This run uses the ASAP7 PDK with modified .lib files. The gates' delay, capacitance and power values were changed, so the results differ from those of the original ASAP7. The other PDK files (.lef, .gds, wire RC) are unchanged.

**config.mk**
```make
export PLATFORM = asap7
export DESIGN_NAME = vga_sprite_engine
export DESIGN_NICKNAME = d
export VERILOG_FILES = /design/src/rtl/vga_sprite_engine.sv
export SDC_FILE = /design/constraint.sdc
export NUM_CORES = 1
export LEC_CHECK = 0
export ABC_AREA = 1
export BC_NLDM_LIB_FILES = /design/modified/asap7sc7p5t_AO_RVT_FF_nldm_211120.lib /design/modified/asap7sc7p5t_INVBUF_RVT_FF_nldm_220122.lib /design/modified/asap7sc7p5t_OA_RVT_FF_nldm_211120.lib /design/modified/asap7sc7p5t_SIMPLE_RVT_FF_nldm_211120.lib /design/modified/asap7sc7p5t_SEQ_RVT_FF_nldm_220123.lib
export BUFFER_PORTS_ARGS = -buffer_cell BUFx2_ASAP7_75t_R
export CAP_MARGIN = 20
export CORE_ASPECT_RATIO = 0.75
export CORE_MARGIN = 2
export CORE_UTILIZATION = 60
export CORNER = BC
export DETAILED_ROUTE_END_ITERATION = 6
export PLACE_DENSITY = 0.82
export SLEW_MARGIN = 20
export SYNTH_ARGS = -nofsm -noshare
export SYNTH_HDL_FRONTEND = slang
export SYNTH_SLANG_ARGS = --single-unit
```
**constraint.sdc**
```tcl
# times in ps, capacitances in fF
create_clock -name clk -period 320 [get_ports clk]
set_input_delay 32 -clock clk [delete_from_list [all_inputs] [get_ports clk]]
set_output_delay 32 -clock clk [all_outputs]
set_load 10 [all_outputs]
```
**src/rtl/vga_sprite_engine.sv**
```systemverilog
// vga_sprite_engine: VGA timing generator with one scaled, animated ROM sprite.
// Three-stage pipeline: position -> ROM address -> ROM data -> pixel.
module vga_sprite_engine #(
    parameter int H_ACTIVE      = 640,
    parameter int H_FP          = 16,
    parameter int H_SYNC        = 96,
    parameter int H_BP          = 48,
    parameter int V_ACTIVE      = 480,
    parameter int V_FP          = 10,
    parameter int V_SYNC        = 2,
    parameter int V_BP          = 33,
    parameter bit HSYNC_POL     = 1'b0,
    parameter bit VSYNC_POL     = 1'b0,
    parameter int COLOR_BITS    = 2,
    parameter int SPR_W         = 34,
    parameter int SPR_H         = 22,
    parameter int SCALE_BITS    = 3,
    parameter int SPR_FRAMES    = 2,
    parameter int ANIM_DIV_BITS = 4,
    parameter logic [3*COLOR_BITS-1:0] BG_COLOR = 6'b000111,
    localparam int H_TOTAL = H_ACTIVE + H_FP + H_SYNC + H_BP,
    localparam int V_TOTAL = V_ACTIVE + V_FP + V_SYNC + V_BP,
    localparam int HW      = $clog2(H_TOTAL),
    localparam int VW      = $clog2(V_TOTAL),
    localparam int TXW     = $clog2(SPR_W),
    localparam int TYW     = $clog2(SPR_H),
    localparam int AW      = $clog2(SPR_FRAMES),
    localparam int AD_W    = AW + TYW + TXW,
    localparam int CW      = 3 * COLOR_BITS
) (
    input  logic                  clk,
    input  logic                  rst,
    input  logic [HW-1:0]         sprite_x,
    input  logic [VW-1:0]         sprite_y,
    output logic [AD_W-1:0]       rom_addr,
    input  logic [CW:0]           rom_data,
    output logic                  vga_hsync,
    output logic                  vga_vsync,
    output logic [COLOR_BITS-1:0] vga_r,
    output logic [COLOR_BITS-1:0] vga_g,
    output logic [COLOR_BITS-1:0] vga_b,
    output logic                  vga_de,
    output logic                  frame_start
);

    localparam int FCW = ANIM_DIV_BITS + AW;

    typedef struct packed {
        logic de;
        logic hs;
        logic vs;
        logic fs;
        logic spr;
    } ctl_t;

    logic [HW-1:0]  h;
    logic [VW-1:0]  v;
    logic           h_last;
    logic           v_last;
    logic           origin;
    logic [HW-1:0]  lat_x;
    logic [VW-1:0]  lat_y;
    logic [FCW-1:0] frame_cnt;
    logic [AW-1:0]  anim;

    assign h_last = h == HW'(H_TOTAL - 1);
    assign v_last = v == VW'(V_TOTAL - 1);
    assign origin = (h == '0) && (v == '0);
    assign anim   = frame_cnt[FCW-1 -: AW];

    always_ff @(posedge clk) begin
        if (rst) begin
            h <= '0;
            v <= '0;
        end else if (h_last) begin
            h <= '0;
            v <= v_last ? '0 : v + 1'b1;
        end else begin
            h <= h + 1'b1;
        end
    end

    always_ff @(posedge clk) begin
        if (rst) begin
            lat_x     <= '0;
            lat_y     <= '0;
            frame_cnt <= '0;
        end else begin
            if (origin) begin
                lat_x <= sprite_x;
                lat_y <= sprite_y;
            end
            if (h_last && v_last) begin
                frame_cnt <= frame_cnt + 1'b1;
            end
        end
    end

    // Pixel (0,0) uses the live position, since it is being latched this cycle.
    logic [HW:0]    hx, x0, dx;
    logic [VW:0]    vx, y0, dy;
    logic           in_x, in_y;
    logic           hs_act, vs_act, de;
    logic [TXW-1:0] tx;
    logic [TYW-1:0] ty;

    assign hx = {1'b0, h};
    assign vx = {1'b0, v};
    assign x0 = {1'b0, origin ? sprite_x : lat_x};
    assign y0 = {1'b0, origin ? sprite_y : lat_y};
    assign dx = hx - x0;
    assign dy = vx - y0;

    assign in_x = (hx >= x0) && (hx < x0 + (HW+1)'(SPR_W << SCALE_BITS));
    assign in_y = (vx >= y0) && (vx < y0 + (VW+1)'(SPR_H << SCALE_BITS));
    assign tx   = TXW'(dx >> SCALE_BITS);
    assign ty   = TYW'(dy >> SCALE_BITS);

    assign hs_act = (hx >= (HW+1)'(H_ACTIVE + H_FP))
                 && (hx < (HW+1)'(H_ACTIVE + H_FP + H_SYNC));
    assign vs_act = (vx >= (VW+1)'(V_ACTIVE + V_FP))
                 && (vx < (VW+1)'(V_ACTIVE + V_FP + V_SYNC));
    assign de     = (hx < (HW+1)'(H_ACTIVE)) && (vx < (VW+1)'(V_ACTIVE));

    ctl_t c0, s1, s2;

    assign c0 = {de, hs_act, vs_act, origin, in_x && in_y};

    always_ff @(posedge clk) begin
        if (rst) begin
            s1       <= '0;
            s2       <= '0;
            rom_addr <= '0;
        end else begin
            s1 <= c0;
            s2 <= s1;
            if (c0.spr) begin
                rom_addr <= {anim, ty, tx};
            end
        end
    end

    logic [CW-1:0] pix;

    always_comb begin
        pix = BG_COLOR;
        if (!s2.de) begin
            pix = '0;
        end else if (s2.spr && rom_data[CW]) begin
            pix = rom_data[CW-1:0];
        end
    end

    always_ff @(posedge clk) begin
        if (rst) begin
            vga_hsync   <= ~HSYNC_POL;
            vga_vsync   <= ~VSYNC_POL;
            vga_de      <= 1'b0;
            frame_start <= 1'b0;
            vga_r       <= '0;
            vga_g       <= '0;
            vga_b       <= '0;
        end else begin
            vga_hsync   <= s2.hs ? HSYNC_POL : ~HSYNC_POL;
            vga_vsync   <= s2.vs ? VSYNC_POL : ~VSYNC_POL;
            vga_de      <= s2.de;
            frame_start <= s2.fs;
            vga_r       <= pix[CW-1 -: COLOR_BITS];
            vga_g       <= pix[2*COLOR_BITS-1 -: COLOR_BITS];
            vga_b       <= pix[COLOR_BITS-1:0];
        end
    end

endmodule

```
**asap7_excerpts/config.mk**
```make
# Some lines of asap7/config.mk
# A value set with ?= is a default, which the design's own settings replace.
export DONT_USE_CELLS          = *x1p*_ASAP7* *xp*_ASAP7*
export DONT_USE_CELLS          += SDF* ICG*
export IO_PLACER_H             ?= M4
export IO_PLACER_V             ?= M5
export PLACE_DENSITY ?= 0.60
export MIN_ROUTING_LAYER       ?= M2
export MIN_CLK_ROUTING_LAYER   ?= M4
export MAX_ROUTING_LAYER       ?= M7
```
**asap7_excerpts/tech.lef**
```lef
# Some lines of asap7/lef/asap7_tech_1x_201209.lef
LAYER M1
  TYPE ROUTING ;
  DIRECTION VERTICAL ;
  PITCH 0.036 ;
  WIDTH 0.018 ;
END M1
LAYER M2
  TYPE ROUTING ;
  DIRECTION HORIZONTAL ;
  WIDTH 0.018 ;
  PITCH 0.045 0.036 ;
END M2
LAYER M3
  TYPE ROUTING ;
  DIRECTION VERTICAL ;
  PITCH 0.036 ;
  WIDTH 0.018 ;
END M3
LAYER M4
  TYPE ROUTING ;
  DIRECTION HORIZONTAL ;
  PITCH 0.048 ;
  WIDTH 0.024 ;
END M4
LAYER M5
  TYPE ROUTING ;
  DIRECTION VERTICAL ;
  PITCH 0.048 ;
  WIDTH 0.024 ;
END M5
LAYER M6
  TYPE ROUTING ;
  DIRECTION HORIZONTAL ;
  PITCH 0.064 ;
  WIDTH 0.032 ;
END M6
LAYER M7
  TYPE ROUTING ;
  DIRECTION VERTICAL ;
  PITCH 0.064 ;
  WIDTH 0.032 ;
  TYPE ROUTING ;
  DIRECTION VERTICAL ;
END M7
# Some lines of asap7/lef/asap7sc7p5t_28_R_1x_220121a.lef
SITE asap7sc7p5t
  CLASS CORE ;
  SIZE 0.054 BY 0.270 ;
END asap7sc7p5t
```
**asap7_excerpts/setRC.tcl**
```tcl
# Some lines of asap7/setRC.tcl
# Resistance in kohm and capacitance in fF, per um of wire. Final timing uses extracted values instead.
set_layer_rc -layer M2 -resistance 4.62311E-02 -capacitance 1.84542E-01
set_layer_rc -layer M3 -resistance 3.63251E-02 -capacitance 1.53955E-01
set_layer_rc -layer M4 -resistance 2.03083E-02 -capacitance 1.89434E-01
set_layer_rc -layer M5 -resistance 1.93005E-02 -capacitance 1.71593E-01
set_layer_rc -layer M6 -resistance 1.18619E-02 -capacitance 1.76146E-01
set_layer_rc -layer M7 -resistance 1.25311E-02 -capacitance 1.47030E-01
set_wire_rc -signal -resistance 3.23151E-02 -capacitance 1.73323E-01
set_wire_rc -clock -resistance 5.13971E-02 -capacitance 1.44549E-01
```
**asap7_excerpts/modified/cells.lib**
```liberty
/* modified .lib: these are not the original PDK's values */
/* An excerpt, not the whole library; the values are the modified ones that the flow read. Cells:
   for some kinds of gate, the type with the most total area after synthesis (run 1). It also covers
   part of the worst setup path after layout (run 1). Delay tables are given for some arcs of that
   path, cut to the rows and columns near its slews and loads. Further tables are examples, with
   their first few index points only. All files have the units and conditions of the first.
   Everything else is left out. */
/* /design/modified/asap7sc7p5t_AO_RVT_FF_nldm_211120.lib (modified) */
library (asap7sc7p5t_AO_RVT_FF_nldm_211120) {
  delay_model : table_lookup;
  capacitive_load_unit (1,ff);
  leakage_power_unit : "1pW";
  time_unit : "1ps";
  voltage_unit : "1V";
  nom_voltage : 0.77;
  lu_table_template (delay_template_7x7_x1) {
    variable_1 : input_net_transition;
    variable_2 : total_output_net_capacitance;
  }
  cell (AO21x1_ASAP7_75t_R) {
    area : 0.08748;
    leakage_power () {
      value : 103.339;
    }
    pin (Y) {
      direction : output;
      function : "(A1 * A2) + (B)";
      max_capacitance : 46.08;
      timing () {
        related_pin : "A1";
        timing_sense : positive_unate;
        timing_type : combinational;
        cell_rise (delay_template_7x7_x1) {
          index_1 ("5, 10, 20");
          index_2 ("0.72, 1.44, 2.88");
          values ( \
            "13.2899, 15.7416, 20.133", \
            "14.2362, 16.6919, 21.0775", \
            "15.803, 18.3036, 22.7358" \
          );
        }
      }
    }
    pin (A1) {
      direction : input;
      capacitance : 0.620008;
    }
    pin (A2) {
      direction : input;
      capacitance : 0.634173;
    }
    pin (B) {
      direction : input;
      capacitance : 0.634463;
    }
  }
}
/* /design/modified/asap7sc7p5t_INVBUF_RVT_FF_nldm_220122.lib (modified) */
library (asap7sc7p5t_INVBUF_RVT_FF_nldm_211120) {
  lu_table_template (delay_template_7x7_x1) {
    variable_1 : input_net_transition;
    variable_2 : total_output_net_capacitance;
  }
  cell (BUFx6f_ASAP7_75t_R) {
    area : 0.1458;
    leakage_power () {
      value : 224.4;
    }
    pin (Y) {
      direction : output;
      function : "A";
      max_capacitance : 184.32;
      timing () {
        related_pin : "A";
        timing_sense : positive_unate;
        timing_type : combinational;
        cell_rise (delay_template_7x7_x1) {
          index_1 ("40, 80, 160");
          index_2 ("5.76, 11.52, 23.04, 46.08");
          values ( \
            "14.7753, 16.9338, 20.8389, 28.3964", \
            "18.0935, 20.324, 24.2353, 31.7016", \
            "22.198, 24.5538, 28.532, 36.0792" \
          );
        }
      }
    }
    pin (A) {
      direction : input;
      capacitance : 1.34649;
    }
  }
  cell (INVx1_ASAP7_75t_R) {
    area : 0.04374;
    leakage_power () {
      value : 25.7668;
    }
    pin (Y) {
      direction : output;
      function : "!A";
      max_capacitance : 46.08;
    }
    pin (A) {
      direction : input;
      capacitance : 0.717902;
    }
  }
  cell (INVx3_ASAP7_75t_R) {
    area : 0.0729;
    pin (Y) {
      direction : output;
      function : "!A";
      max_capacitance : 92.16;
      timing () {
        related_pin : "A";
        timing_sense : negative_unate;
        timing_type : combinational;
        cell_fall (delay_template_7x7_x1) {
          index_1 ("10, 20");
          index_2 ("2.88, 5.76, 11.52, 23.04");
          values ( \
            "5.89093, 8.18904, 12.2259, 20.4017", \
            "7.4957, 10.5282, 15.2081, 23.3434" \
          );
        }
      }
    }
    pin (A) {
      direction : input;
      capacitance : 2.05742;
    }
  }
}
/* /design/modified/asap7sc7p5t_OA_RVT_FF_nldm_211120.lib (modified) */
library (asap7sc7p5t_OA_RVT_FF_nldm_211120) {
  lu_table_template (delay_template_7x7_x1) {
    variable_1 : input_net_transition;
    variable_2 : total_output_net_capacitance;
  }
  power_lut_template (power_template_7x7_x1) {
    variable_1 : input_transition_time;
    variable_2 : total_output_net_capacitance;
  }
  cell (OAI21x1_ASAP7_75t_R) {
    area : 0.11664;
    leakage_power () {
      value : 107.142;
    }
    pin (Y) {
      direction : output;
      function : "(!A1 * !A2) + (!B)";
      max_capacitance : 46.08;
      timing () {
        related_pin : "A1";
        timing_sense : negative_unate;
        timing_type : combinational;
        cell_rise (delay_template_7x7_x1) {
          index_1 ("10, 20");
          index_2 ("1.44, 2.88");
          values ( \
            "7.93109, 10.6083", \
            "10.0616, 12.9294" \
          );
        }
      }
      internal_power () {
        related_pin : "B";
        when : "(!A1 * A2)";
        rise_power (power_template_7x7_x1) {
          index_1 ("5, 10");
          index_2 ("0.72, 1.44");
          values ( \
            "0.412465, 0.42044", \
            "0.402909, 0.407722" \
          );
        }
      }
    }
    pin (A1) {
      direction : input;
      capacitance : 1.44988;
    }
    pin (A2) {
      direction : input;
      capacitance : 1.26234;
    }
    pin (B) {
      direction : input;
      capacitance : 1.6133;
    }
  }
}
/* /design/modified/asap7sc7p5t_SIMPLE_RVT_FF_nldm_211120.lib (modified) */
library (asap7sc7p5t_SIMPLE_RVT_FF_nldm_250407) {
  lu_table_template (delay_template_7x7) {
    variable_1 : input_net_transition;
    variable_2 : total_output_net_capacitance;
  }
  power_lut_template (power_template_7x7) {
    variable_1 : input_transition_time;
    variable_2 : total_output_net_capacitance;
  }
  cell (AND2x2_ASAP7_75t_R) {
    area : 0.08748;
    cell_leakage_power : 115.151;
    leakage_power () {
      value : 115.151;
    }
    pin (Y) {
      direction : output;
      function : "(A * B)";
      max_capacitance : 92.16;
      internal_power () {
        related_pin : "B";
        rise_power (power_template_7x7) {
          index_1 ("5, 10");
          index_2 ("1.44, 2.88, 5.76");
          values ( \
            "0.473529, 0.489342, 0.504562", \
            "0.466368, 0.48019, 0.49695" \
          );
        }
      }
    }
    pin (A) {
      direction : input;
      capacitance : 0.508974;
    }
    pin (B) {
      direction : input;
      capacitance : 0.51931;
    }
  }
  cell (AND3x2_ASAP7_75t_R) {
    area : 0.10206;
    pin (Y) {
      direction : output;
      function : "(A * B * C)";
      max_capacitance : 92.16;
      timing () {
        related_pin : "B";
        timing_sense : positive_unate;
        timing_type : combinational;
        cell_fall (delay_template_7x7) {
          index_1 ("5, 10, 20");
          index_2 ("1.44, 2.88, 5.76");
          values ( \
            "7.40008, 8.64863, 10.8218", \
            "8.40614, 9.65553, 11.834", \
            "10.2308, 11.4899, 13.6779" \
          );
        }
      }
    }
    pin (A) {
      direction : input;
      capacitance : 0.588713;
    }
    pin (B) {
      direction : input;
      capacitance : 0.551102;
    }
    pin (C) {
      direction : input;
      capacitance : 0.580966;
    }
  }
  cell (MAJx2_ASAP7_75t_R) {
    area : 0.13122;
    cell_leakage_power : 82.0775;
    leakage_power () {
      value : 82.0775;
    }
    pin (Y) {
      direction : output;
      function : "(A * B) + (A * C) + (B * C)";
      max_capacitance : 92.16;
      timing () {
        related_pin : "A";
        timing_sense : positive_unate;
        timing_type : combinational;
        cell_rise (delay_template_7x7) {
          index_1 ("5, 10");
          index_2 ("1.44, 2.88, 5.76");
          values ( \
            "10.8848, 12.5688, 15.4497", \
            "11.8308, 13.5122, 16.386" \
          );
        }
      }
    }
    pin (A) {
      direction : input;
      capacitance : 0.607282;
    }
    pin (B) {
      direction : input;
      capacitance : 1.15064;
    }
    pin (C) {
      direction : input;
      capacitance : 0.990895;
    }
  }
  cell (NAND2x1_ASAP7_75t_R) {
    area : 0.08748;
    cell_leakage_power : 89.818;
    leakage_power () {
      value : 89.818;
    }
    pin (Y) {
      direction : output;
      function : "(!A) + (!B)";
      max_capacitance : 46.08;
      timing () {
        related_pin : "B";
        timing_sense : negative_unate;
        timing_type : combinational;
        cell_fall (delay_template_7x7) {
          index_1 ("5, 10, 20, 40");
          index_2 ("1.44, 2.88, 5.76, 11.52");
          values ( \
            "5.28771, 7.65343, 12.3208, 21.5952", \
            "6.43748, 8.85312, 13.5319, 22.8356", \
            "7.96694, 11.059, 15.9802, 25.2881", \
            "9.82232, 13.9124, 20.2949, 30.237" \
          );
        }
      }
    }
    pin (A) {
      direction : input;
      capacitance : 1.24083;
    }
    pin (B) {
      direction : input;
      capacitance : 1.24263;
    }
  }
  cell (NAND3x1_ASAP7_75t_R) {
    area : 0.16038;
    pin (Y) {
      direction : output;
      function : "(!A) + (!B) + (!C)";
      max_capacitance : 46.08;
      timing () {
        related_pin : "A";
        timing_sense : negative_unate;
        timing_type : combinational;
        cell_rise (delay_template_7x7) {
          index_1 ("5, 10, 20");
          index_2 ("11.52, 23.04");
          values ( \
            "29.1444, 53.3874", \
            "30.5026, 54.7914", \
            "33.1965, 57.5649" \
          );
        }
      }
    }
    pin (A) {
      direction : input;
      capacitance : 1.63378;
    }
    pin (B) {
      direction : input;
      capacitance : 1.58925;
    }
    pin (C) {
      direction : input;
      capacitance : 1.53342;
    }
  }
  cell (NOR2x1_ASAP7_75t_R) {
    area : 0.08748;
    cell_leakage_power : 60.5522;
    leakage_power () {
      value : 60.5522;
    }
    pin (Y) {
      direction : output;
      function : "(!A * !B)";
      max_capacitance : 46.08;
      timing () {
        related_pin : "A";
        timing_sense : negative_unate;
        timing_type : combinational;
        cell_rise (delay_template_7x7) {
          index_1 ("5, 10");
          index_2 ("0.72, 1.44");
          values ( \
            "6.72714, 8.60009", \
            "7.93548, 9.86821" \
          );
        }
      }
    }
    pin (A) {
      direction : input;
      capacitance : 1.06765;
    }
    pin (B) {
      direction : input;
      capacitance : 1.08211;
    }
  }
  cell (OR2x2_ASAP7_75t_R) {
    area : 0.08748;
    cell_leakage_power : 70.4873;
    leakage_power () {
      value : 70.4873;
    }
    pin (Y) {
      direction : output;
      function : "(A) + (B)";
      max_capacitance : 92.16;
      timing () {
        related_pin : "A";
        timing_sense : positive_unate;
        timing_type : combinational;
        cell_rise (delay_template_7x7) {
          index_1 ("5, 10, 20");
          index_2 ("1.44, 2.88");
          values ( \
            "10.9984, 12.812", \
            "12.2002, 14.0091", \
            "14.4651, 16.274" \
          );
        }
      }
    }
    pin (A) {
      direction : input;
      capacitance : 0.769319;
    }
    pin (B) {
      direction : input;
      capacitance : 0.766536;
    }
  }
  cell (XOR2x2_ASAP7_75t_R) {
    area : 0.16038;
    cell_leakage_power : 118.29;
    leakage_power () {
      value : 118.29;
    }
    pin (Y) {
      direction : output;
      function : "(A * !B) + (!A * B)";
      max_capacitance : 92.16;
      timing () {
        related_pin : "A";
        timing_sense : non_unate;
        timing_type : combinational;
        cell_rise (delay_template_7x7) {
          index_1 ("5, 10, 20");
          index_2 ("1.44, 2.88");
          values ( \
            "21.5932, 24.0099", \
            "22.9649, 25.3854", \
            "25.3503, 27.7729" \
          );
        }
      }
    }
    pin (A) {
      direction : input;
      capacitance : 0.91616;
    }
    pin (B) {
      direction : input;
      capacitance : 0.995201;
    }
  }
}
/* /design/modified/asap7sc7p5t_SEQ_RVT_FF_nldm_220123.lib (modified) */
library (asap7sc7p5t_SEQ_RVT_FF_nldm_220123) {
  lu_table_template (delay_template_7x7) {
    variable_1 : input_net_transition;
    variable_2 : total_output_net_capacitance;
  }
  power_lut_template (passive_power_template_7x1) {
    variable_1 : input_transition_time;
  }
  cell (DFFHQNx1_ASAP7_75t_R) {
    area : 0.2916;
    leakage_power () {
      value : 146.177;
    }
    pin (QN) {
      direction : output;
      function : "IQN";
      max_capacitance : 46.08;
      timing () {
        related_pin : "CLK";
        timing_sense : non_unate;
        timing_type : rising_edge;
        cell_rise (delay_template_7x7) {
          index_1 ("10, 20");
          index_2 ("5.76, 11.52");
          values ( \
            "39.3749, 51.1937", \
            "41.2837, 53.0919" \
          );
        }
      }
    }
    pin (CLK) {
      direction : input;
      capacitance : 0.475029;
      internal_power () {
        when : "(!D * !QN)";
        fall_power (passive_power_template_7x1) {
          index_1 ("5, 10, 20");
          values ( \
            "0.897824, 0.890577, 0.884126" \
          );
        }
      }
    }
    pin (D) {
      direction : input;
      capacitance : 0.565429;
    }
    ff (IQN,IQNN) {
      clocked_on : "CLK";
      next_state : "!D";
    }
  }
}
```
The following results are with the modified .lib, not the original.
### Word-level counts from Yosys, hierarchy flattened

Index checks and enable logic that the tools add are counted.

| storage, ports and cells | value |
|---|---|
| memory bits (read-only) | 0 |
| register bits | 77 |
| bits in latches | 0 |
| memories kept | 0 |
| input bits | 29 |
| bits in writable memories | 0 |

| operators by class | value |
|---|---|
| reductions and logical operators | 14 |
| multipliers | 0 |
| equality and inequality tests | 2 |
| add/subtract/negate cells | 7 |
| magnitude comparators | 10 |
| shifts and indexed selects | 0 |
| div/mod/pow operators | 0 |
| bitwise operators | 2 |
| multiplexer cells | 6 |

Operators by type and width:

| kind | number |
|---|---|
| $mux W10 | 3 |
| $lt A10 B11 Y1 | 2 |
| $add A10 B1 Y10 const B | 2 |
| $eq A10 B10 Y1 const B | 2 |
| $ge A10 B10 Y1 | 2 |
| $logic_not A10 Y1 | 2 |
| $lt A10 B10 Y1 const B | 2 |
| $lt A10 B9 Y1 const B | 2 |
| $add A10 B8 Y11 const B | 1 |
| $add A10 B9 Y11 const B | 1 |
| $ge A10 B10 Y1 const B | 1 |
| $ge A10 B9 Y1 const B | 1 |
| $logic_and A1 B1 Y1 | 9 |
| $sub A9 B9 Y9 | 1 |
| $sub A8 B8 Y8 | 1 |
| $add A5 B1 Y5 const B | 1 |
| $reduce_or A2 Y1 | 2 |
| $mux W3 | 1 |
| $reduce_or A3 Y1 | 1 |
| $mux W1 | 2 |
| $not A1 Y1 | 2 |

### Longest topological paths before layout

Gate-level depths: netlist (run 1).

| depth | value |
|---|---|
| depth after elaboration | 7 |
| gate-level depth with buffers | 22 |

### Worst setup path after synthesis (run 1)

Ideal clock, no wire load.

| timing | value |
|---|---|
| kind | register to register |
| start | register h[3] |
| end | register rom_addr[10] |
| setup time | 11.0 ps |
| data required time | 309.0 ps |
| setup slack | 42.9 ps |
| cell stages (with the launch flop) | 21 |
| clock period less this slack | 277.1 ps |
| arrival | 266.2 ps |
| path buffers | 2 |
| cells stage by stage | DFFHQNx1 -> AND2x2 -> AND2x2 -> AND3x2 -> BUFx12f -> NAND2x2 -> BUFx6f -> AND2x2 -> NOR2x1 -> OAI21x1 -> OAI21x1 -> INVx1 -> FAx1 -> INVx1 -> FAx1 -> INVx1 -> OR2x2 -> AO22x1 -> XOR2x2 -> NAND3x1 -> AND3x2 |

| between the ends | value |
|---|---|
| longest elaborated chain between the ends | 7 |
| elaborated cells on any way between the ends | 14 |
| those cells by class | 3 x add/sub; 4 x order compare; 2 x mux; 5 x reduce/logical |

Ends and longest elaborated chain:

| element | RTL line | RTL |
|---|---|---|
| start, declared | 56 | `logic [HW-1:0] h;` |
| start signal, assigned | 79 | `h <= h + 1'b1;` |
| $logic_not A10 Y1 | 68 | `assign origin = (h == '0) && (v == '0);` |
| $logic_and A1 B1 Y1 | 68 |  |
| $mux W10 | -- |  |
| $add A10 B9 Y11 or $add A10 B8 Y11 (tied branches) | 114, 115 |  |
| $lt A10 B11 Y1, on equally long branches | 114, 115 |  |
| $logic_and A1 B1 Y1, on equally long branches | 114, 115 |  |
| $logic_and A1 B1 Y1 | 127 | `assign c0 = {de, hs_act, vs_act, origin, in_x && in_y};` |
| end signal, assigned | 138 | `rom_addr <= {anim, ty, tx};` |
| end, declared | 35 | `output logic [AD_W-1:0] rom_addr,` |

Several ways; a longest one is shown, not always the timed one.
A chain may end at the register's enable or synchronous reset.

### Worst setup path in the final report (run 1)

| timing | value |
|---|---|
| start | register v[9] |
| end | register rom_addr[6] |

| between the ends | value |
|---|---|
| longest elaborated chain between the ends | 7 |
| elaborated cells on any way between the ends | 14 |
| those cells by class | 3 x add/sub; 4 x order compare; 2 x mux; 5 x reduce/logical |

Ends and longest elaborated chain:

| element | RTL line | RTL |
|---|---|---|
| start, declared | 57 | `logic [VW-1:0] v;` |
| start signal, assigned | 77 | `v <= v_last ? '0 : v + 1'b1;` |
| $logic_not A10 Y1 | 68 |  |
| $logic_and A1 B1 Y1 | 68 |  |
| $mux W10 | -- |  |
| $add A10 B9 Y11 or $add A10 B8 Y11 (tied branches) | 114, 115 |  |
| $lt A10 B11 Y1, on equally long branches | 114, 115 |  |
| $logic_and A1 B1 Y1, on equally long branches | 114, 115 |  |
| $logic_and A1 B1 Y1 | 127 |  |

Several ways; a longest one is shown, not always the timed one.

### The excerpt's cells in the synthesized netlist (run 1)

Cells by type:

| cell type | number | total area (µm²) |
|---|---|---|
| DFFHQNx1 | 77 | 22.453 |
| AND2x2 | 85 | 7.436 |
| OAI21x1 | 63 | 7.348 |
| INVx1 | 111 | 4.855 |
| NAND2x1 | 53 | 4.636 |
| NAND3x1 | 23 | 3.689 |
| NOR2x1 | 41 | 3.587 |
| XOR2x2 | 17 | 2.726 |
| BUFx6f | 7 | 1.021 |
| MAJx2 | 7 | 0.919 |
| AND3x2 | 8 | 0.816 |
| AO21x1 | 9 | 0.787 |
| OR2x2 | 4 | 0.350 |
| INVx3 | 1 | 0.073 |
| other types (21) | 137 | 14.245 |
| all cells | 643 | 74.941 |

### Cell delays on the worst setup path of the routed design (run 1)

Loads are pin plus wire capacitance. Wire resistance can move a delay away from a plain table lookup.

| start of the path | value |
|---|---|
| kind | register to register |
| clock arrival at the launching flip-flop | 34.1 ps |

Arc by arc:

| cell type | pins | edges | input wire delay (ps) | slew at the input (ps) | load capacitance (fF) | cell delay (ps) |
|---|---|---|---|---|---|---|
| DFFHQNx1 | CLK -> QN | rise -> rise | 0.0 | 14.3 | 6.46 | 41.3 |
| AND2x2 | A -> Y | rise -> rise | 0.5 | 35.0 | 2.01 | 11.9 |
| AND4x1 | B -> Y | rise -> rise | 0.1 | 6.3 | 11.17 | 28.5 |
| BUFx6f | A -> Y | rise -> rise | 1.6 | 45.3 | 13.62 | 17.1 |
| INVx3 | A -> Y | rise -> fall | 2.0 | 15.1 | 9.47 | 11.9 |
| OAI21x1 | A1 -> Y | fall -> rise | 0.5 | 18.1 | 2.73 | 12.1 |
| NAND2x1 | B -> Y | rise -> fall | 0.2 | 18.3 | 5.91 | 15.6 |
| AND4x1 | C -> Y | fall -> fall | 0.6 | 25.0 | 5.32 | 16.4 |
| INVx1 | A -> Y | fall -> rise | 0.4 | 18.0 | 3.13 | 14.5 |
| NAND2x1 | B -> Y | rise -> fall | 0.3 | 20.7 | 1.46 | 8.0 |
| NAND2x1 | B -> Y | fall -> rise | 0.2 | 10.5 | 2.12 | 9.5 |
| AND3x1 | B -> Y | rise -> rise | 0.2 | 15.3 | 0.58 | 10.7 |
| AND2x2 | A -> Y | rise -> rise | 0.0 | 4.9 | 2.04 | 9.1 |
| NAND2x1 | B -> Y | rise -> fall | 0.4 | 6.3 | 2.50 | 7.2 |
| NAND3x1 | A -> Y | fall -> rise | 0.2 | 11.7 | 17.12 | 39.7 |
| OAI21x1 | A2 -> Y | rise -> fall | 5.7 | 96.8 | 0.61 | 8.8 |
| AND3x2 | B -> Y | fall -> fall | 0.0 | 13.2 | 0.68 | 8.3 |

| at the end point | value |
|---|---|
| arrival | 317.8 ps |
| data required time | 351.1 ps |
| setup slack | 33.3 ps |

The following results are with the modified .lib, not the original.
==> results of run 1 <==
through the flow:
step / worst slack, ps / hold slack [ps]
after floorplan: 42.9 / 25.3
after global placement: 38.6 / 25.5
after detailed placement: 34.5 / 25.5
after CTS: 36.8 / 1.80
after global routing: 23.9 / 0.538
final: 33.3 / 2.60
registers in the layout, summed over array words and instances, names as in the netlist:
name and cells:
lat_y 10, vga_vsync 1, s1 5, h 10
frame_start 1, vga_hsync 1, vga_g 2, s2 5
v 10, lat_x 10, vga_de 1, frame_cnt 5
rom_addr 12, vga_b 2, vga_r 2
cells by family (layout without fill, tap and decap cells):
logic type	after synthesis	count (layout)
AND/OR/NAND/NOR	297	297
AO/OA/AOI/OAI	100	100
adder cells (fa/ha/maj)	10	10
buffers and inverters	138	192
flip-flops	77	77
XOR/XNOR	21	21
cells in the final DEF (no fill, tap or decap), drive strengths merged:
master,synthesis,routed
AND4,9,9
NAND2,56,56
AND3,70,70
AO22,1,1
OR4,1,1
XOR2,18,18
NAND3,23,23
NOR2,41,41
AOI21,3,3
OA211,2,2
BUF,22,69
OA21,22,22
XNOR2,3,3
AND5,4,4
MAJ,7,7
INV,116,123
AO21,9,9
FA,3,3
AND2,87,87
OR3,2,2
OR2,4,4
OAI21,63,63
DFFHQN,77,77
where the power goes:
part | switching [mW] | total [mW] | internal (mW)
clock network | 0.146 | 0.245 | 0.0994
logic | 0.165 | 0.274 | 0.109
registers | 0.00485 | 0.469 | 0.464
total | 0.316 | 0.988 | 0.672
metal layers:
metal / wire length (µm) / vias up / global-route usage [%]
M1: - / 2122 / -
M2: 564 / 2729 / 18.2
M3: 639 / 334 / 14.9
M4: 180 / 44 / 2.51
M5: 44 / 0 / 1.97
M6: 0 / 0 / 0
M7: 0 / - / 0
worst paths after layout:
check	endpoint	slack [ps]
worst min register to register	s2[4]$_SDFF_PP0_	24
worst min-delay path	vga_r[0]$_SDFF_PP0_	3
worst max-delay path	rom_addr[6]$_SDFFE_PP0P_	33
worst max register to register	rom_addr[6]$_SDFFE_PP0P_	33
critical path: stages, from the launching register on:
cell	delay, ps
DFFHQNx1	41
AND2x2	12
AND4x1	29
BUFx6f	17
INVx3	12
OAI21x1	12
NAND2x1	16
AND4x1	16
INVx1	14
NAND2x1	8
NAND2x1	9
AND3x1	11
AND2x2	9
NAND2x1	7
NAND3x1	40
OAI21x1	9
AND3x2	8
layout make-up:
class                      instances  area (µm²)
multi-input combinational        428        44.5
tap                               70        2.04
clock inverter                     7       0.656
sequential                        77        22.5
clock buffer                       9       0.919
fill                             644        41.1
inverter                         116        5.22
timing repair buffer              60        4.58
==> flow_summary.toml, run 1 <==
[logic_synthesis]
yosysMostFrequentCell = "INVx1"
synth-xor-area-share_pct = 4.51
seq_area_frac_synth_pct = 30.0
ys_ff_latch = 77
ys_top_cells_by_count = "INVx1 (111), AND2x2 (85), DFFHQNx1 (77)"
synth_top_area_share_pct = 30.0
synth.avg_cell_area_um2 = 0.117
synth.cell_area_um2 = 74.9
synth-compound-area-share_pct = 14.8
ys_types = 35
synth_cells = 643
synth_top_area_cell = "DFFHQNx1"
ys.warnings.count = 1
ys.flop_type = "DFFHQNx1"
synth_adder_area_share_pct = 2.04
async_flop_share_pct = 0
synth-simple-area-share_pct = 38.0
synth_nets = 675
synthTopCellsByArea = "DFFHQNx1 (30%), AND2x2 (9.9%), OAI21x1 (9.8%), AND3x1 (7.1%), INVx1 (6.5%)"
synth_comb_area_leader = "simple AND/OR/NAND/NOR gates"

[placement]
gp_congestion = 0.592
place_inst = 751
port-buffer-count = 50
hpwl_um = 1170
placed_cell_area_um2 = 78.7

[global_routing]
grt_pass1_wl_um = 2310
grt_pass1_vias = 4835
grt_remaining_overflow = 0
grt_usage_pct = 7.72
grt_max_degree = 26

[cts]
cts_tree = "done"
cts-root-buf = "BUFx4"
cts_setup_buffers = 0
cts_resized = 0
cts_made_buffers = 9
ctsLongestPathBuffers = 2
clock_sinks = 77
clkLatencyLatePin_ps = 34
path_clk_slew_ps = 15
ctsHoldBuffers = 0
h-tree-depth = 3

[critical_path]
crit_start = "v[9]$_SDFFE_PP0P_"
worstReg2RegStart = "v[9]$_SDFFE_PP0P_"
end_kind = "flop"
critPathKind = "flop to flop"
worst-path-max-fanout = 12
worstPathArrival_ps = 318
reg2reg_depth = 16
critPathRequiredTime_ps = 351
startpoint_type = "flop"

[floorplan]
core_area_um2 = 121
die_w_um = 16.9
boundaryPins = 51
num_rows = 35
start_util_pct = 61.7
die_h_um = 13.7
die_area_um2 = 231

[layout]
diodes = 0
postLayoutCoreUtil_pct = 66.1
final_cell_area_um2 = 80.3
final_cells = 767
drive_above_1_share_pct = 33.7
areaGrowthSynthToFinish_pct = 7.18
nets = 724

[detailed_routing]
num_vias = 5229
wl_per_cell_um = 1.86
viasPerCell = 6.82
drt-initial-drc-count = 87
firstDrtPassIters = 4
ant_nets = 0
drt_wl_total_um = 1430
drc = 0

[worst_hold_path]
min_path_type = "primary input to flop"
hold_depth = 2
hp-start = "rom_data[4]"

[sta]
min_period_ps = 287
setup-violations-final = 0
rsz0062_at_grt = "false"
tightest_slew_ps = 96.9
min_period_over_period_pct = 89.6
tns_ps = 0
finalHoldViolations = 0
slew_violations = 0
clock.fmax_ghz = 3.49
fin_skew_ps = 2.27
slew_headroom_pct = 69.7

[status]
status = "complete, no violations"

[job]
cap_violations = 0

[power]
peakVddDrop_mv = 3.76
p_leak_nw = 60.2
total_power_mw = 0.988
p_per_area_nw_per_um2 = 12300
No activity file was read; power rests on OpenSTA's default activity.
==> inputs of run 2 (changes only) <==
--- a/config.mk
+++ b/config.mk
@@ -15,6 +15,7 @@
 export CORNER = BC
 export DETAILED_ROUTE_END_ITERATION = 6
 export PLACE_DENSITY = 0.82
+export REMOVE_ABC_BUFFERS = 1
 export SLEW_MARGIN = 20
 export SYNTH_ARGS = -nofsm -noshare
 export SYNTH_HDL_FRONTEND = slang
The following results are with the modified .lib, not the original.
==> run 2 against run 1 <==
Effect of this change:
- global-route usage shrank 0.19 points
- non-clock buffer count shrank 1
- clock power up 7%
- register-to-register slack gained 3 ps
- clock-buffer cell count grew 3
- highest routed layer unchanged
==> flow_summary.toml, run 2 (synthesis gave the netlist of run 1 again) <==
[floorplan]
die_h_um = 13.7
die_w_um = 16.9
num_rows = 35
die_area_um2 = 231
boundaryPins = 51
start_util_pct = 61.7
core_area_um2 = 121

[global_routing]
grt_max_degree = 24
grt_remaining_overflow = 0
grt_pass1_vias = 4703
grt_usage_pct = 7.52
grt_pass1_wl_um = 2250

[cts]
path_clk_slew_ps = 13
cts_made_buffers = 9
cts_resized = 0
clock_sinks = 77
ctsLongestPathBuffers = 2
cts_tree = "done"
clkLatencyLatePin_ps = 33
cts_setup_buffers = 0
cts-root-buf = "BUFx4"
ctsHoldBuffers = 0
h-tree-depth = 3

[detailed_routing]
wl_per_cell_um = 1.81
wl_m2_um = 611
drt-initial-drc-count = 78
m3_length_um = 604
ant_nets = 0
drc = 0
num_vias = 5080
viasPerCell = 6.64
wl_m4_um = 141
drt_wl_total_um = 1390
firstDrtPassIters = 4

[layout]
final_common_cell = "INVx1"
largest_register = "rom_addr"
mostFrequentLayoutCells = "INVx1 (111), AND2x2 (85), DFFHQNx1 (77), OAI21x1 (63), AND3x1 (61)"
final_cells = 765
drive_above_1_share_pct = 33.5
areaGrowthSynthToFinish_pct = 7.14
nets = 723
diodes = 0
largest_reg_flops = 12
final_cell_area_um2 = 80.3

[power]
internal_power_mw = 0.714
p_per_area_nw_per_um2 = 12500
peakVddDrop_mv = 2.97
p_clk_share_pct = 26.2
p_leak_nw = 60.2
netSwitchingFraction_pct = 28.9
p_switching_mw = 0.290
pwr-share-comb_pct = 27.0
power_frac_seq_pct = 46.8

[critical_path]
startpoint_type = "flop"
worstPathArrival_ps = 313
critPathKind = "flop to flop"
slowest_delay_ps = 41
end_kind = "flop"
worst-path-max-fanout = 12
worst_path_most_repeated_cell = "NAND2x1"
cp_slowest_cell = "NAND3x1"
critPathRequiredTime_ps = 350
path_cells = "AND2x2, AND4x1, BUFx3, INVx3, OAI21x1, NAND2x1, AND4x1, INVx1, NAND2x1, NAND2x1, AND3x1, AND2x2, NAND2x1, NAND3x1, OAI21x1, AND3x2"

[job]
cap_violations = 0

[worst_hold_path]
min_path_type = "primary input to flop"

[sta]
clock.fmax_ghz = 3.52
min_period_over_period_pct = 88.7
tns_ps = 0
min_period_ps = 284
slew_violations = 0
setup-violations-final = 0
tightest_slew_ps = 110
slew_headroom_pct = 65.5
rsz0062_at_grt = "false"
finalHoldViolations = 0
fin_skew_ps = 2.29

[placement]
gp_congestion = 0.562
port-buffer-count = 50
hpwl_um = 1140
place_inst = 750
placed_cell_area_um2 = 78.6

[status]
status = "complete, no violations"
[run 2: cell types whose count changed in the layout (fill, tap and decap cells not counted), sizes merged]
| cell | previous run | this run |
|---|---|---|
| BUF | 69 | 71 |
| INV | 123 | 119 |
[run 2: worst paths after layout]
| check | from | endpoint | slack, ps | cells past startpoint |
|---|---|---|---|---|
| hold reg to reg | s1[2]$_SDFF_PP0_ | s2[2]$_SDFF_PP0_ | 24 | 1 |
| setup / recovery | v[9]$_SDFFE_PP0P_ | rom_addr[9]$_SDFFE_PP0P_ | 36 | 16 |
| hold / removal | rom_data[5] | vga_r[1]$_SDFF_PP0_ | 4 | 2 |
| setup reg to reg | v[9]$_SDFFE_PP0P_ | rom_addr[9]$_SDFFE_PP0P_ | 36 | 16 |
[run 2: worst max-delay path: cells and delay by family, from the launching register on]
kind                   cells  cell delay (ps)
AO/OA/AOI/OAI              2               22
AND/OR/NAND/NOR           11              160
flip-flops                 1               39
buffers and inverters      3               50
[run 2: layout make-up]
class	instances	area [µm²]
clock inverter	3	0.204
timing repair buffer	59	4.43
sequential	77	22.5
fill	640	41.2
clock buffer	12	1.49
multi-input combinational	428	44.5
tap	70	2.04
inverter	116	5.22
[run 2: layer usage]
metal  vias to the layer above  part of all wire (%)  track usage [%]
M1                        2119                     -                -
M2                        2676                    44             18.9
M3                         262                    44             14.1
M4                          23                    10             2.06
M5                           0                   1.9             1.50
M6                           0                     0                0
M7                           -                     0                0
[run 2: power by group through the flow]
stage | Sequential (mW) | Combinational, mW | Clock, mW
CTS | 0.471 | 0.271 | 0.265
finish | 0.470 | 0.271 | 0.263
global route | 0.470 | 0.283 | 0.276
floorplan | 0.484 | 0.231 | 0
detailed placement | 0.484 | 0.271 | 0
global placement | 0.484 | 0.267 | 0
[run 2: per-stage QoR]
| step | power (mW) | hold WS, ps | setup slack, ps | utilization [%] |
|---|---|---|---|---|
| 2_1_floorplan | 0.715 | 25.1 | 6.96 | - |
| 3_3_place_gp | 0.751 | 25.6 | 41.4 | 64.7 |
| 3_5_place_dp | 0.755 | 25.6 | 37.9 | 64.7 |
| 4_1_cts | 1.01 | 3.59 | 39.9 | 66.1 |
| 5_1_grt | 1.03 | 2.49 | 25.3 | 66.1 |
| 6_report | 1.00 | 3.92 | 36.1 | 66.1 |
